[src/rtl/mem_arbiter.sv]
// mem_arbiter: merges instruction-fetch (IF) and load/store (LS) requests onto
// the single shared memory port and sequences the registered-read latency.
// One access in flight; LS has priority unless IF has waited STARVE_LIMIT
// consecutive LS grants.
//
// Handshake: a requester raises *_req with a stable payload and keeps it until
// the matching *_gnt pulse (ACCESS cycle). Reads complete with a one-cycle
// *_rvalid pulse; *_rdata mirrors mem_rdata and is only meaningful with it.
module mem_arbiter #(
  parameter int READ_LATENCY = 1,
  parameter int STARVE_LIMIT = 4
) (
  input  logic        clk,
  input  logic        rst,
  input  logic        if_req,
  input  logic [31:0] if_addr,
  output logic        if_gnt,
  output logic        if_rvalid,
  output logic [31:0] if_rdata,
  input  logic        ls_req,
  input  logic        ls_we,
  input  logic [31:0] ls_addr,
  input  logic [31:0] ls_wdata,
  input  logic [2:0]  ls_funct3,
  output logic        ls_gnt,
  output logic        ls_rvalid,
  output logic [31:0] ls_rdata,
  output logic        mem_we,
  output logic [31:0] mem_addr,
  output logic [31:0] mem_wdata,
  output logic [2:0]  mem_funct3,
  input  logic [31:0] mem_rdata
);

  typedef enum logic [1:0] {
    ST_IDLE   = 2'd0,
    ST_ACCESS = 2'd1,
    ST_WAIT   = 2'd2
  } state_t;

  state_t      r_state;
  state_t      w_next;
  logic        r_owner_ls;
  logic        r_is_store;
  logic [3:0]  r_starve;
  logic [2:0]  r_lat;
  logic [31:0] r_addr;
  logic [31:0] r_wdata;
  logic [2:0]  r_funct3;

  logic w_any_req;
  logic w_pick_ls;
  logic w_last_wait;

  assign w_any_req   = if_req | ls_req;
  // LS wins unless IF is waiting and has already been passed over the limit.
  assign w_pick_ls   = ls_req & ~(if_req & (r_starve == 4'(STARVE_LIMIT)));
  assign w_last_wait = (r_state == ST_WAIT) && (r_lat == 3'd1);

  // State register.
  always_ff @(posedge clk or negedge rst) begin
    if (!rst) r_state <= ST_IDLE;
    else      r_state <= w_next;
  end

  // Next-state decode and strobe outputs, all derived from registered state.
  always_comb begin
    w_next    = r_state;
    if_gnt    = 1'b0;
    ls_gnt    = 1'b0;
    if_rvalid = 1'b0;
    ls_rvalid = 1'b0;
    mem_we    = 1'b0;
    case (r_state)
      ST_IDLE: begin
        if (w_any_req) w_next = ST_ACCESS;
      end
      ST_ACCESS: begin
        if_gnt = ~r_owner_ls;
        ls_gnt = r_owner_ls;
        mem_we = r_owner_ls & r_is_store;
        w_next = r_is_store ? ST_IDLE : ST_WAIT;
      end
      ST_WAIT: begin
        if (w_last_wait) begin
          if_rvalid = ~r_owner_ls;
          ls_rvalid = r_owner_ls;
          w_next    = ST_IDLE;
        end
      end
      default: w_next = ST_IDLE;
    endcase
  end

  // Capture winner payload, track starvation and count read latency.
  always_ff @(posedge clk or negedge rst) begin
    if (!rst) begin
      r_owner_ls <= 1'b0;
      r_is_store <= 1'b0;
      r_starve   <= 4'd0;
      r_lat      <= 3'd0;
      r_addr     <= 32'd0;
      r_wdata    <= 32'd0;
      r_funct3   <= 3'd0;
    end else begin
      case (r_state)
        ST_IDLE: begin
          if (!if_req)        r_starve <= 4'd0;
          else if (w_pick_ls) begin
            if (r_starve != 4'(STARVE_LIMIT)) r_starve <= r_starve + 4'd1;
          end else            r_starve <= 4'd0;
          if (w_any_req) begin
            r_owner_ls <= w_pick_ls;
            r_is_store <= w_pick_ls & ls_we;
            if (w_pick_ls) begin
              r_addr   <= ls_addr;
              r_wdata  <= ls_wdata;
              r_funct3 <= ls_funct3;
            end else begin
              // Fetches are always full words; write data is left untouched.
              r_addr   <= if_addr;
              r_funct3 <= 3'b010;
            end
          end
        end
        ST_ACCESS: r_lat <= 3'(READ_LATENCY);
        ST_WAIT:   r_lat <= r_lat - 3'd1;
        default:   r_lat <= 3'd0;
      endcase
    end
  end

  assign mem_addr   = r_addr;
  assign mem_wdata  = r_wdata;
  assign mem_funct3 = r_funct3;
  assign if_rdata   = mem_rdata;
  assign ls_rdata   = mem_rdata;

endmodule

[config.mk]
export PLATFORM = asap7
export DESIGN_NAME = mem_arbiter
export DESIGN_NICKNAME = d
export VERILOG_FILES = /design/src/rtl/mem_arbiter.sv
export SDC_FILE = /design/constraint.sdc
export NUM_CORES = 1
export LEC_CHECK = 0
export BUFFER_PORTS_ARGS = -buffer_cell BUFx2_ASAP7_75t_R
export CAP_MARGIN = 20
export CORE_ASPECT_RATIO = 2
export CORE_MARGIN = 1
export CORE_UTILIZATION = 47
export CORNER = TC
export DETAILED_ROUTE_END_ITERATION = 12
export HOLD_SLACK_MARGIN = 8.0
export PLACE_DENSITY_LB_ADDON = 0.15
export SYNTH_ARGS = -nofsm -noshare
export SYNTH_HDL_FRONTEND = slang
export SYNTH_SLANG_ARGS = --single-unit
[constraint.sdc]
# times in ps, capacitances in fF
create_clock -name clk -period 260 [get_ports clk]
set_input_delay 26 -clock clk [delete_from_list [all_inputs] [get_ports clk]]
set_output_delay 26 -clock clk [all_outputs]
set_load 2 [all_outputs]
Yosys cells after proc, flatten, opt, wreduce, memory -nomap -nowiden
Cells that the tools add are included.

operators by class
  add/sub/neg operators = 2
  eq/ne operators = 8
  muxes and demuxes = 17
  bitwise operators = 7
  reductions and logical operators = 6

operator list
  cell                                                                      number
  32-bit two-way mux                                                        1
  4-bit two-way mux                                                         3
  3-bit one-hot mux with 3 select lines                                     1
  1-bit two-way mux                                                         7
  2-bit two-way mux                                                         3
  2-bit one-hot mux with 3 select lines                                     1
  2-bit AND reduction                                                       3
  4-bit by 1-bit adder with 4-bit output (second input constant)            1
  1-bit AND                                                                 4
  4-bit by 3-bit equality test with 1-bit output (second input constant)    1
  2-bit inequality test (second input constant)                             2
  4-bit by 3-bit inequality test with 1-bit output (second input constant)  1
  3-bit by 1-bit equality test with 1-bit output (second input constant)    1
  3-bit two-way mux                                                         1
  3-bit by 2-bit inequality test with 1-bit output (second input constant)  1
  3-bit AND reduction                                                       1
  3-bit by 1-bit subtractor with 3-bit output (second input constant)       1
  2-bit by 1-bit equality test with 1-bit output (second input constant)    1
  2-bit equality test (second input constant)                               1
  2-bit zero test                                                           1
  1-bit NOT                                                                 2
  1-bit logical AND                                                         1
  1-bit OR                                                                  1

word-level totals
  flip-flop bits (word level) = 78
  input port bits = 136
  output and inout port bits = 136
  word-level logic and storage cells = 48

Logic depth before layout (Yosys ltp)
Gate-level depths: netlist of run 1.

  depth in word-level cells = 6
  gate-level depth with buffers = 9
  gate-level depth less buffers = 5

Least setup slack after synthesis of run 1
Ideal clock, no wire load.

  kind = reg-to-reg
  start = register r_state[1]
  end = register r_addr[23], in the netlist mem_addr[23]
  library setup time = 27.7 ps
  data arrival time = 212.3 ps
  required time = 232.3 ps
  path slack = 20.0 ps
  cell stages (with the launch flop) = 10
  path buffers = 4
  clock period less this slack = 240.0 ps
  cells stage by stage = DFFASRHQNx1 -> BUFx4f -> AND2x4 -> OAI21x1 -> BUFx6f -> INVx3 -> BUFx12f -> BUFx6f -> OA21x2 -> AOI22x1

on the way
  cells in the longest elaborated chain, start to end = 2

RTL lines
  what                                  line  text
  start, declared                       41    state_t r_state;
  start signal, assigned                63    else r_state <= w_next;
  2-bit zero test                       106   case (r_state)
  2-bit AND reduction (no source line)  --
  end signal, assigned                  116   r_addr <= ls_addr;
  end signal, assigned                  121   r_addr <= if_addr;
  end, declared                         47    logic [31:0] r_addr;

Every way passes these cells.
A chain may end at the register's enable or synchronous reset.

Worst setup path after layout of run 1
  start = register r_state[1]
  end = output mem_we

on the way
  cells in the longest elaborated chain, start to end = 2

RTL lines
  what                                            line  text
  2-bit by 1-bit equality test with 1-bit output  74    case (r_state)
  1-bit two-way mux                               74
  end, declared                                   28    output logic mem_we,

Every way passes these cells.

==> results of run 1 <==
## timing repair
| item | 4_1_cts | 5_1_grt |
|---|---|---|
| pin swaps | 1 | 7 |
| cloned | 1 | 6 |
| setup endpoints to repair | 9 | 69 |
| hold endpoints to repair | 146 | 11 |
| hold buffers | 161 | 11 |
| setup buffers | 4 | 7 |
| resized for setup | 6 | 24 |
## sequential cells by signal (all words and copies together) (netlist names)
signal      flops
r_is_store      1
mem_addr       32
mem_wdata      32
r_lat           3
r_owner_ls      1
mem_funct3      3
r_state         2
r_starve        4
## worst max-delay path by stage
stage                     startpoint            end  slack, ps  cells past startpoint
after floorplan           r_state[1]   mem_addr[23]         20                      9
after global placement    r_state[0]  mem_funct3[2]       0.07                      5
after detailed placement  r_state[0]  mem_funct3[2]         -1                      5
after CTS                 r_state[1]      ls_rvalid        -13                      3
after global routing      r_state[1]      if_rvalid        -21                      3
final                     r_state[1]         mem_we        -12                      5
## metrics by stage
stage	total power, mW	hold WS [ps]	std cells
after floorplan	1.52	4.84	559
after detailed placement	1.74	27.1	779
after CTS	2.02	-3.25	961
after global routing	2.17	9.34	985
after global placement	1.72	27.6	779
final	2.10	12.5	985
## cells in the mapped netlist
cell,instances
INVx1,112
DFFASRHQNx1,78
BUFx2,73
OA21x2,67
NAND2x1,66
AOI22x1,32
BUFx4f,8
AND3x1,5
AO21x1,5
AND2x2,4
BUFx6f,4
NOR2x1,3
OAI22x1,3
AO31x2,2
BUFx12f,2
OAI21x1,2
OR4x1,2
XNOR2x2,2
AND2x4,1
AND4x1,1
AOI21x1,1
BUFx3,1
INVx3,1
NAND3x1,1
OA211x2,1
OA22x2,1
OA31x2,1
OR5x1,1
TIEHIx1,1
XOR2x2,1
## routing by layer
layer,vias up,track usage
M1,2095,-
M2,2804,0.180
M3,318,0.200
M4,128,0.0400
M5,54,0.0395
M6,0,0.00947
M7,-,0
## power by group through the flow
stage | Combinational [mW] | Clock (mW) | Sequential (mW)
2_1_floorplan | 0.779 | 0 | 0.746
3_3_place_gp | 0.952 | 0 | 0.772
3_5_place_dp | 0.967 | 0 | 0.773
4_1_cts | 1.03 | 0.228 | 0.756
5_1_grt | 1.17 | 0.239 | 0.766
6_report | 1.11 | 0.225 | 0.757
## cells by family (layout without fill, tap and decap cells)
| kind of cell | count (synthesis) | count (layout) |
|---|---|---|
| buffers and inverters | 201 | 507 |
| other | 1 | 78 |
| AOI/OAI and AO/OA | 115 | 115 |
| DFF | 78 | 78 |
| xor gates and xnor gates | 3 | 3 |
| and+or+nand+nor | 84 | 84 |
## cell type report
| type | instances | share of cell area |
|---|---|---|
| tap | 120 | 0.0373 |
| timing repair buffer | 373 | 0.304 |
| tie | 78 | 0.0363 |
| multi-input combinational | 202 | 0.231 |
| inverter | 113 | 0.0536 |
| clock buffer | 12 | 0.0143 |
| clock inverter | 4 | 0.00388 |
| timing repair inverter | 5 | 0.00466 |
| sequential | 78 | 0.315 |
## worst max-delay path, stage by stage, from the launching register on
cell         delay (ps)
DFFASRHQNx1          78
BUFx3                28
INVx2                 7
OR4x1                38
INVx1                10
BUFx3                19
==> results.tsv, run 1 <==
metric	value	unit
Worst slew margin	0.697	
hold endpoint	mem_addr[16]	
Slew Viols, Final	0	
synthesized-area fraction occupied by xor and xnor cells	0.00755	
Initial DRT Pass Iterations	3	
worst slack at placement	-1.03	ps
CTS clk-pin slew, worst paths	27	ps
cell-internal power	1.29	mW
diode count	0	
Total GRT Usage	0.0950	
CP Data Arrival Time	246	ps
register area	29.6	um2
leak pwr	66.7	nW
Clock Skews	5.87	ps
failing checks	setup timing	
Synth-to-Final Area Change	47.3	%
DP Wirelength	993	um
Hold Path Cell Cnt	5	
Starting Density	0.479	
largest net degree at the start of global routing	50	
Initial DRC Count	94	
fin worst setup slack	-11.5	ps
Slew @ Worst Pin	97.0	ps
Sequential Power Share	0.361	
synth unique cells	30	
commonest non-fill, non-tap cell in the layout	BUFx2	
core area	133	um2
setup_tns	-44.5	ps
Reg2Reg Depth	7	
final setup vio count	11	
post-route cell area	93.9	um2
first-pass GRT wire length	2350	um
chip width	10.2	um
#FFs+latches synth	78	
crit path kind	register to output pin	
CTS tree	built	
area of the multi-input gates	21.7	um2
Via-to-Cell Ratio	5.48	
Synth area leaders	DFFASRHQNx1 46%, OA21x2 11%, NAND2x1 9.1%, BUFx2 8.3%, INVx1 7.7%	
Post-DP Area	77.4	um2
final hold violation count	0	
die height	18.5	um
vias in the first global route	5379	
data required time of the worst path	234	ps
post-synthesis compound-gate area fraction	0.215	
grt total ovfl	0	
Hold Path Class	input port to register	
worst r2r src	r_state[1]	
vias	5399	
WL final	1510	um
wire length per cell after detailed routing	1.54	um
Comb pwr share	0.532	
register area share after synthesis	0.464	
cts bufs inserted	9	
net switching power	0.811	mW
Max-cap violations	0	
share of layout cells above drive strength 1	0.550	
Adder-Cell Fraction of Synth Area	0	
min cycle time layout	272	ps
die area	189	um2
worst hold start	ls_addr[16]	
dominant cell type by area after synthesis	DFFASRHQNx1	
I/O pin total	272	
Max Used Layer	M6	
maximum vdd ir drop	0.00657	V
Worst-Skew Late Latency	64	ps
reg2reg setup slack	-3	ps
wire length on M4	160	um
Power Dens Cells	22300	nW/um2
nets@finish	996	
M2 WL	465	um
clk sinks	78	
Max FO, Critical Path	6	
unrepaired setup endpoints after global routing	true	
clock share of power	0.107	
Reg-to-Reg End	mem_addr[18]	
Filler Cells Inserted	678	
CP startpoint kind	register	
clk buf depth	2	
crit path capture type	output pin	
crit share post-route	1.04	
M3 wire len	770	um
largest family of logic cells by synthesized area	compound AO/OA/AOI/OAI gates	
switch share	0.387	
fin util	0.706	
Gate Count Post-Synth	482	
Final Wtd Congestion	0.534	
outcome	finished, violations left	
Synth top area share	0.464	
num rows	60	
Synth Cell Area	63.7	um2
Mean Syn Cell Area	0.132	um2
H-tree levels	3	
commonest non-fill, non-tap cells in the layout	345 x BUFx2, 111 x INVx1, 78 x DFFASRHQNx1, 78 x TIEHIx1, 67 x OA21x2	
clk root buf	BUFx4	
Yosys warnings	1	
DRT antenna net count	0	
max frequency	3680	MHz
simple logic cell fraction of the synthesized area	0.118	
DR DRC count	0	
IO buf count	175	
No activity file was read; power rests on OpenSTA's default activity.
==> run 2, diff against run 1 <==
--- a/config.mk
+++ b/config.mk
@@ -7,9 +7,11 @@
 export LEC_CHECK = 0
 export BUFFER_PORTS_ARGS = -buffer_cell BUFx2_ASAP7_75t_R
 export CAP_MARGIN = 20
+export CELL_PAD_IN_SITES_DETAIL_PLACEMENT = 1
+export CELL_PAD_IN_SITES_GLOBAL_PLACEMENT = 1
 export CORE_ASPECT_RATIO = 2
 export CORE_MARGIN = 1
-export CORE_UTILIZATION = 47
+export CORE_UTILIZATION = 31
 export CORNER = TC
 export DETAILED_ROUTE_END_ITERATION = 12
 export HOLD_SLACK_MARGIN = 8.0
==> constraint.sdc (replaced) <==
# times in ps, capacitances in fF
create_clock -name clk -period 220 [get_ports clk]
set_input_delay 22 -clock clk [delete_from_list [all_inputs] [get_ports clk]]
set_output_delay 22 -clock clk [all_outputs]
set_load 2 [all_outputs]
==> results.tsv, run 2 (same netlist as run 1, synthesis figures left out) <==
metric	value	unit	change
outcome	finished, violations left		
Post-DP Area	79.6	um2	+2.9%
final hold violation count	0		unchanged
CTS tree	built		
Clock Skews	5.76	ps	-0.112 ps
Slew @ Worst Pin	209	ps	+112 ps
DP Wirelength	1210	um	+21%
maximum vdd ir drop	0.00834	V	+27%
largest net degree at the start of global routing	79		+58%
placed cell count	819		+5.1%
grt total ovfl	0		unchanged
chip width	12.1	um	+19%
vias	5981		+11%
vias in the first global route	5934		+10%
Sequential Power Share	0.318		-0.043
M2 WL	696	um	+50%
fin worst setup slack	-50.5	ps	-39.0 ps
CTS clk-pin slew, worst paths	26	ps	about the same
CP startpoint kind	register		
final setup vio count	75		+64
setup_tns	-1314	ps	-1270 ps
H-tree levels	3		unchanged
Initial DRC Count	121		+29%
M3 wire len	1140	um	+48%
Worst slew margin	0.348		-0.349
worst slack at placement	-7.98	ps	-6.95 ps
switch share	0.374		-0.0126
clk sinks	78		unchanged
fin cells	1120		+14%
unrepaired setup endpoints after global routing	true		
commonest non-fill, non-tap cells in the layout	417 x BUFx2, 111 x INVx1, 78 x DFFASRHQNx1, 78 x TIEHIx1, 67 x OA21x2		
Worst-Skew Late Latency	66	ps	+2 ps
IO buf count	175		unchanged
CP Data Arrival Time	249	ps	+3 ps
Slew Viols, Final	0		unchanged
net switching power	1.08	mW	+33%
nets@finish	1103		+11%
Initial DRT Pass Iterations	3		unchanged
Starting Density	0.316		-0.163
wire length per cell after detailed routing	1.92	um	+25%
data required time of the worst path	198	ps	-36 ps
commonest non-fill, non-tap cell in the layout	BUFx2		
num rows	74		+23%
cell-internal power	1.80	mW	+40%
Filler Cells Inserted	1554		+130%
Comb pwr share	0.574		+0.042
Power Dens Cells	26600	nW/um2	+19%
DRT antenna net count	0		unchanged
share of layout cells above drive strength 1	0.626		+0.0752
Hold Path Class	input port to register		
Synth-to-Final Area Change	70.0	%	
cts bufs inserted	9		unchanged
die area	270	um2	+43%
crit path kind	register to output pin		
crit path capture type	output pin		
Max FO, Critical Path	3		-3
Total GRT Usage	0.0904		-0.00454
core area	202	um2	+52%
post-route cell area	108	um2	+15%
diode count	0		unchanged
crit share post-route	1.23		
Via-to-Cell Ratio	5.34		-2.6%
clk root buf	BUFx4		
first-pass GRT wire length	3130	um	+33%
I/O pin total	272		unchanged
failing checks	setup timing		
Tot Pwr	2.88	mW	+38%
WL final	2150	um	+42%
max frequency	3700	MHz	
wire length on M4	206	um	+29%
clock share of power	0.108		about the same
leak pwr	85.7	nW	+28%
min cycle time layout	271	ps	
DR DRC count	0		unchanged
Final Wtd Congestion	0.515		-3.7%
die height	22.3	um	+21%
Max-cap violations	0		unchanged
clk buf depth	2		unchanged
[run 2: what timing repair did]
action,4_1_cts,5_1_grt
gates resized for setup,70,29
endpoints found under the hold margin,146,58
setup endpoints to repair,71,76
hold buffers,175,70
pin swaps,7,10
setup buffers,18,4
gates cloned,18,4
[run 2: power by group through the flow]
stage               combinational, mW  sequential [mW]  clock [mW]
finish                           1.66            0.917       0.311
detailed placement               1.22            0.907           0
global placement                 1.20            0.907           0
global route                     1.73            0.932       0.332
CTS                              1.54            0.906       0.318
floorplan                       0.934            0.882           0
[run 2: final timing paths]
| path | slack [ps] | start | to | depth (start not counted) |
|---|---|---|---|---|
| max in group asynchronous | 130 | rst | mem_wdata[7] | 5 |
| setup / recovery | -51 | r_state[0] | ls_rvalid | 5 |
| hold / removal | 13 | if_addr[8] | mem_addr[8] | 5 |
| setup reg to reg | -23 | r_state[0] | mem_addr[6] | 8 |
| hold reg to reg | 57 | mem_addr[30] | mem_addr[30] | 1 |
| min in group asynchronous | 15 | rst | mem_wdata[29] | 5 |
[run 2: final cells by class]
cell class,count,area (um2),share of cell area
clock buffers,15,1.95,0.0180
clock inverters,1,0.0729,0.000673
inverters,113,5.02,0.0463
multi-input cells,203,23.4,0.216
flip-flops and latches,78,29.6,0.273
well taps,148,4.32,0.0398
tie cells,78,3.41,0.0315
repair buffers,478,40.1,0.370
repair inverters,6,0.554,0.00511
[run 2: worst max-delay path, cell delays in order, from the launching register on]
cell and delay (ps):
DFFASRHQNx1 63, BUFx3 25, INVx2 9, OR5x1 49, NOR2x1 15, BUFx3 21
[run 2: through the flow]
stage	hold slack (ps)	util
4_1_cts	-11.0	0.501
2_1_floorplan	0.837	-
3_5_place_dp	44.1	0.395
5_1_grt	7.37	0.537
6_report	13.3	0.537
3_3_place_gp	44.1	0.395
[run 2: metal layers]
layer | part of all wire | up-vias | track usage
M1 | - | 2312 | -
M2 | 0.32 | 3163 | 0.167
M3 | 0.53 | 323 | 0.194
M4 | 0.096 | 147 | 0.0429
M5 | 0.048 | 36 | 0.0349
M6 | 0.0019 | 0 | 0.00282
M7 | 0 | - | 0
==> run 3, diff against run 2 <==
--- a/config.mk
+++ b/config.mk
@@ -14,6 +14,7 @@
 export CORE_UTILIZATION = 31
 export CORNER = TC
 export DETAILED_ROUTE_END_ITERATION = 12
+export GPL_TIMING_DRIVEN = 0
 export HOLD_SLACK_MARGIN = 8.0
 export PLACE_DENSITY_LB_ADDON = 0.15
 export SYNTH_ARGS = -nofsm -noshare
==> results.tsv, run 3 (same netlist as run 1, synthesis figures left out) <==
metric	value	unit	change
commonest non-fill, non-tap cells in the layout	517 x BUFx2, 109 x INVx1, 78 x DFFASRHQNx1, 78 x TIEHIx1, 67 x OA21x2		
DRT antenna net count	0		unchanged
diode count	0		unchanged
Critical Path Max Stage Delay	62	ps	about the same
Hold WS	11.3	ps	-2.04 ps
CP Data Arrival Time	248	ps	about the same
worst hold start	ls_addr[26]		
min cycle time layout	270	ps	-0.363 ps
Final Wtd Congestion	0.536		+4.1%
CP cell instances	BUFx6f, INVx4, OR5x1, NOR2x1, BUFx3		
cts bufs inserted	9		unchanged
final setup vio count	78		+4.0%
Power Dens Cells	25600	nW/um2	-3.8%
Slew @ Worst Pin	68.6	ps	-140 ps
fin util	0.585		+0.0475
wire length per cell after detailed routing	2.03	um	+5.5%
Total GRT Usage	0.107		+0.0165
crit path capture type	output pin		
CP startpoint kind	register		
outcome	finished, violations left		
CTS clk-pin slew, worst paths	26	ps	about the same
nets@finish	1215		+10%
final hold violation count	0		unchanged
Clock Skews	4.46	ps	-1.30 ps
Hold Path Cell Cnt	5		unchanged
worst r2r src	r_state[1]		
H-tree levels	3		unchanged
Via-to-Cell Ratio	5.38		+0.80%
core area	202	um2	unchanged
leak pwr	95.1	nW	+11%
Initial DRC Count	46		-62%
grt total ovfl	0		unchanged
crit share post-route	1.23		-0.00165
num rows	74		unchanged
crit path kind	register to output pin		
failing checks	setup timing		
setup_tns	-3027	ps	-1713 ps
data required time of the worst path	198	ps	about the same
Slew Viols, Final	0		unchanged
worst slack at placement	-37.1	ps	-29.1 ps
CP max stage cell	DFFASRHQNx1		
Worst slew margin	0.786		+0.438
DR DRC count	0		unchanged
Reg-to-Reg End	mem_wdata[16]		
Worst-Skew Late Latency	65	ps	about the same
wire length on M4	214	um	+3.9%
I/O pin total	272		unchanged
first-pass GRT wire length	3690	um	+18%
die area	270	um2	unchanged
max frequency	3700	MHz	+0.13%
share of layout cells above drive strength 1	0.668		+0.0424
maximum vdd ir drop	0.00938	V	+12%
Starting Density	0.316		unchanged
largest net degree at the start of global routing	38		-52%
M2 WL	773	um	+11%
WL final	2500	um	+16%
fin cells	1232		+10%
commonest non-fill, non-tap cell in the layout	BUFx2		
unrepaired setup endpoints after global routing	true		
IO buf count	239		+37%
M3 wire len	1380	um	+21%
CTS tree	built		
chip width	12.1	um	unchanged
clk sinks	78		unchanged
Synth-to-Final Area Change	85.0	%	
vias in the first global route	6903		+16%
Hold Path Class	input port to register		
Worst Setup SP	r_state[0]		
Reg2Reg Depth	8		unchanged
fin worst setup slack	-50.2	ps	+0.363 ps
hold endpoint	mem_addr[26]		
reg2reg setup slack	-49	ps	-26 ps
placed cell count	948		+16%
vias	6632		+11%
Max FO, Critical Path	3		unchanged
DP Wirelength	1520	um	+27%
clk buf depth	2		unchanged
Initial DRT Pass Iterations	3		unchanged
clk root buf	BUFx4		
die height	22.3	um	unchanged
Max-cap violations	0		unchanged
-- run 3: cell count changes in the layout (fill, tap and decap cells not counted), sizes merged --
| cell | before | now |
|---|---|---|
| BUF | 493 | 606 |
| INV | 120 | 118 |
| AO31 | 3 | 4 |
-- run 3: timing repair --
item | 4_1_cts | 5_1_grt
setup buffers | 27 | 11
endpoints found under the setup margin | 75 | 76
hold buffers | 201 | 17
hold endpoints to repair | 116 | 17
gates resized for setup | 98 | 30
pin swaps | 9 | 13
gates cloned | 15 | 2
-- run 3: metrics by stage --
stage / area [um2] / power [mW]
floorplan: 67.4 / 1.82
global placement: 89.1 / 2.18
detailed placement: 89.9 / 2.21
CTS: 115 / 2.89
global route: 118 / 3.12
finish: 118 / 3.02
-- run 3: worst max-delay path: cells and delay by family, from the launching register on --
| family | cells | cell delay, ps |
|---|---|---|
| AND/OR/NAND/NOR | 2 | 69 |
| flip-flops | 1 | 62 |
| buffers and inverters | 3 | 51 |
-- run 3: worst max-delay path by stage --
| stage | end | slack, ps | cells after the start |
|---|---|---|---|
| 2_1_floorplan | mem_addr[27] | -17 | 9 |
| 3_3_place_gp | mem_addr[15] | -35 | 6 |
| 3_5_place_dp | mem_addr[19] | -37 | 6 |
| 4_1_cts | if_rvalid | -50 | 4 |
| 5_1_grt | if_rvalid | -58 | 5 |
| 6_report | if_rvalid | -50 | 5 |
-- run 3: final cells by class --
cell class	instances	area, um2
fillers	1634	83.8
flip-flops and latches	78	29.6
plain buffers	86	8.51
well taps	148	4.32
tie cells	78	3.41
clock buffers	11	1.27
inverters	113	5.09
clock inverters	5	0.394
repair buffers	509	41.5
multi-input cells	204	23.9
-- run 3: routing by layer --
layer  GRT usage  share of wire  up-vias
M5        0.0396          0.050        0
M6             0              0        0
M3         0.243           0.55      445
M1             -              -     2538
M4        0.0409          0.086      139
M7             0              0        -
M2         0.193           0.31     3510
-- run 3: power by group --
group	internal [mW]	switching, mW
Clock	0.114	0.158
Combinational	1.03	0.809
Sequential	0.731	0.184
Total	1.87	1.15
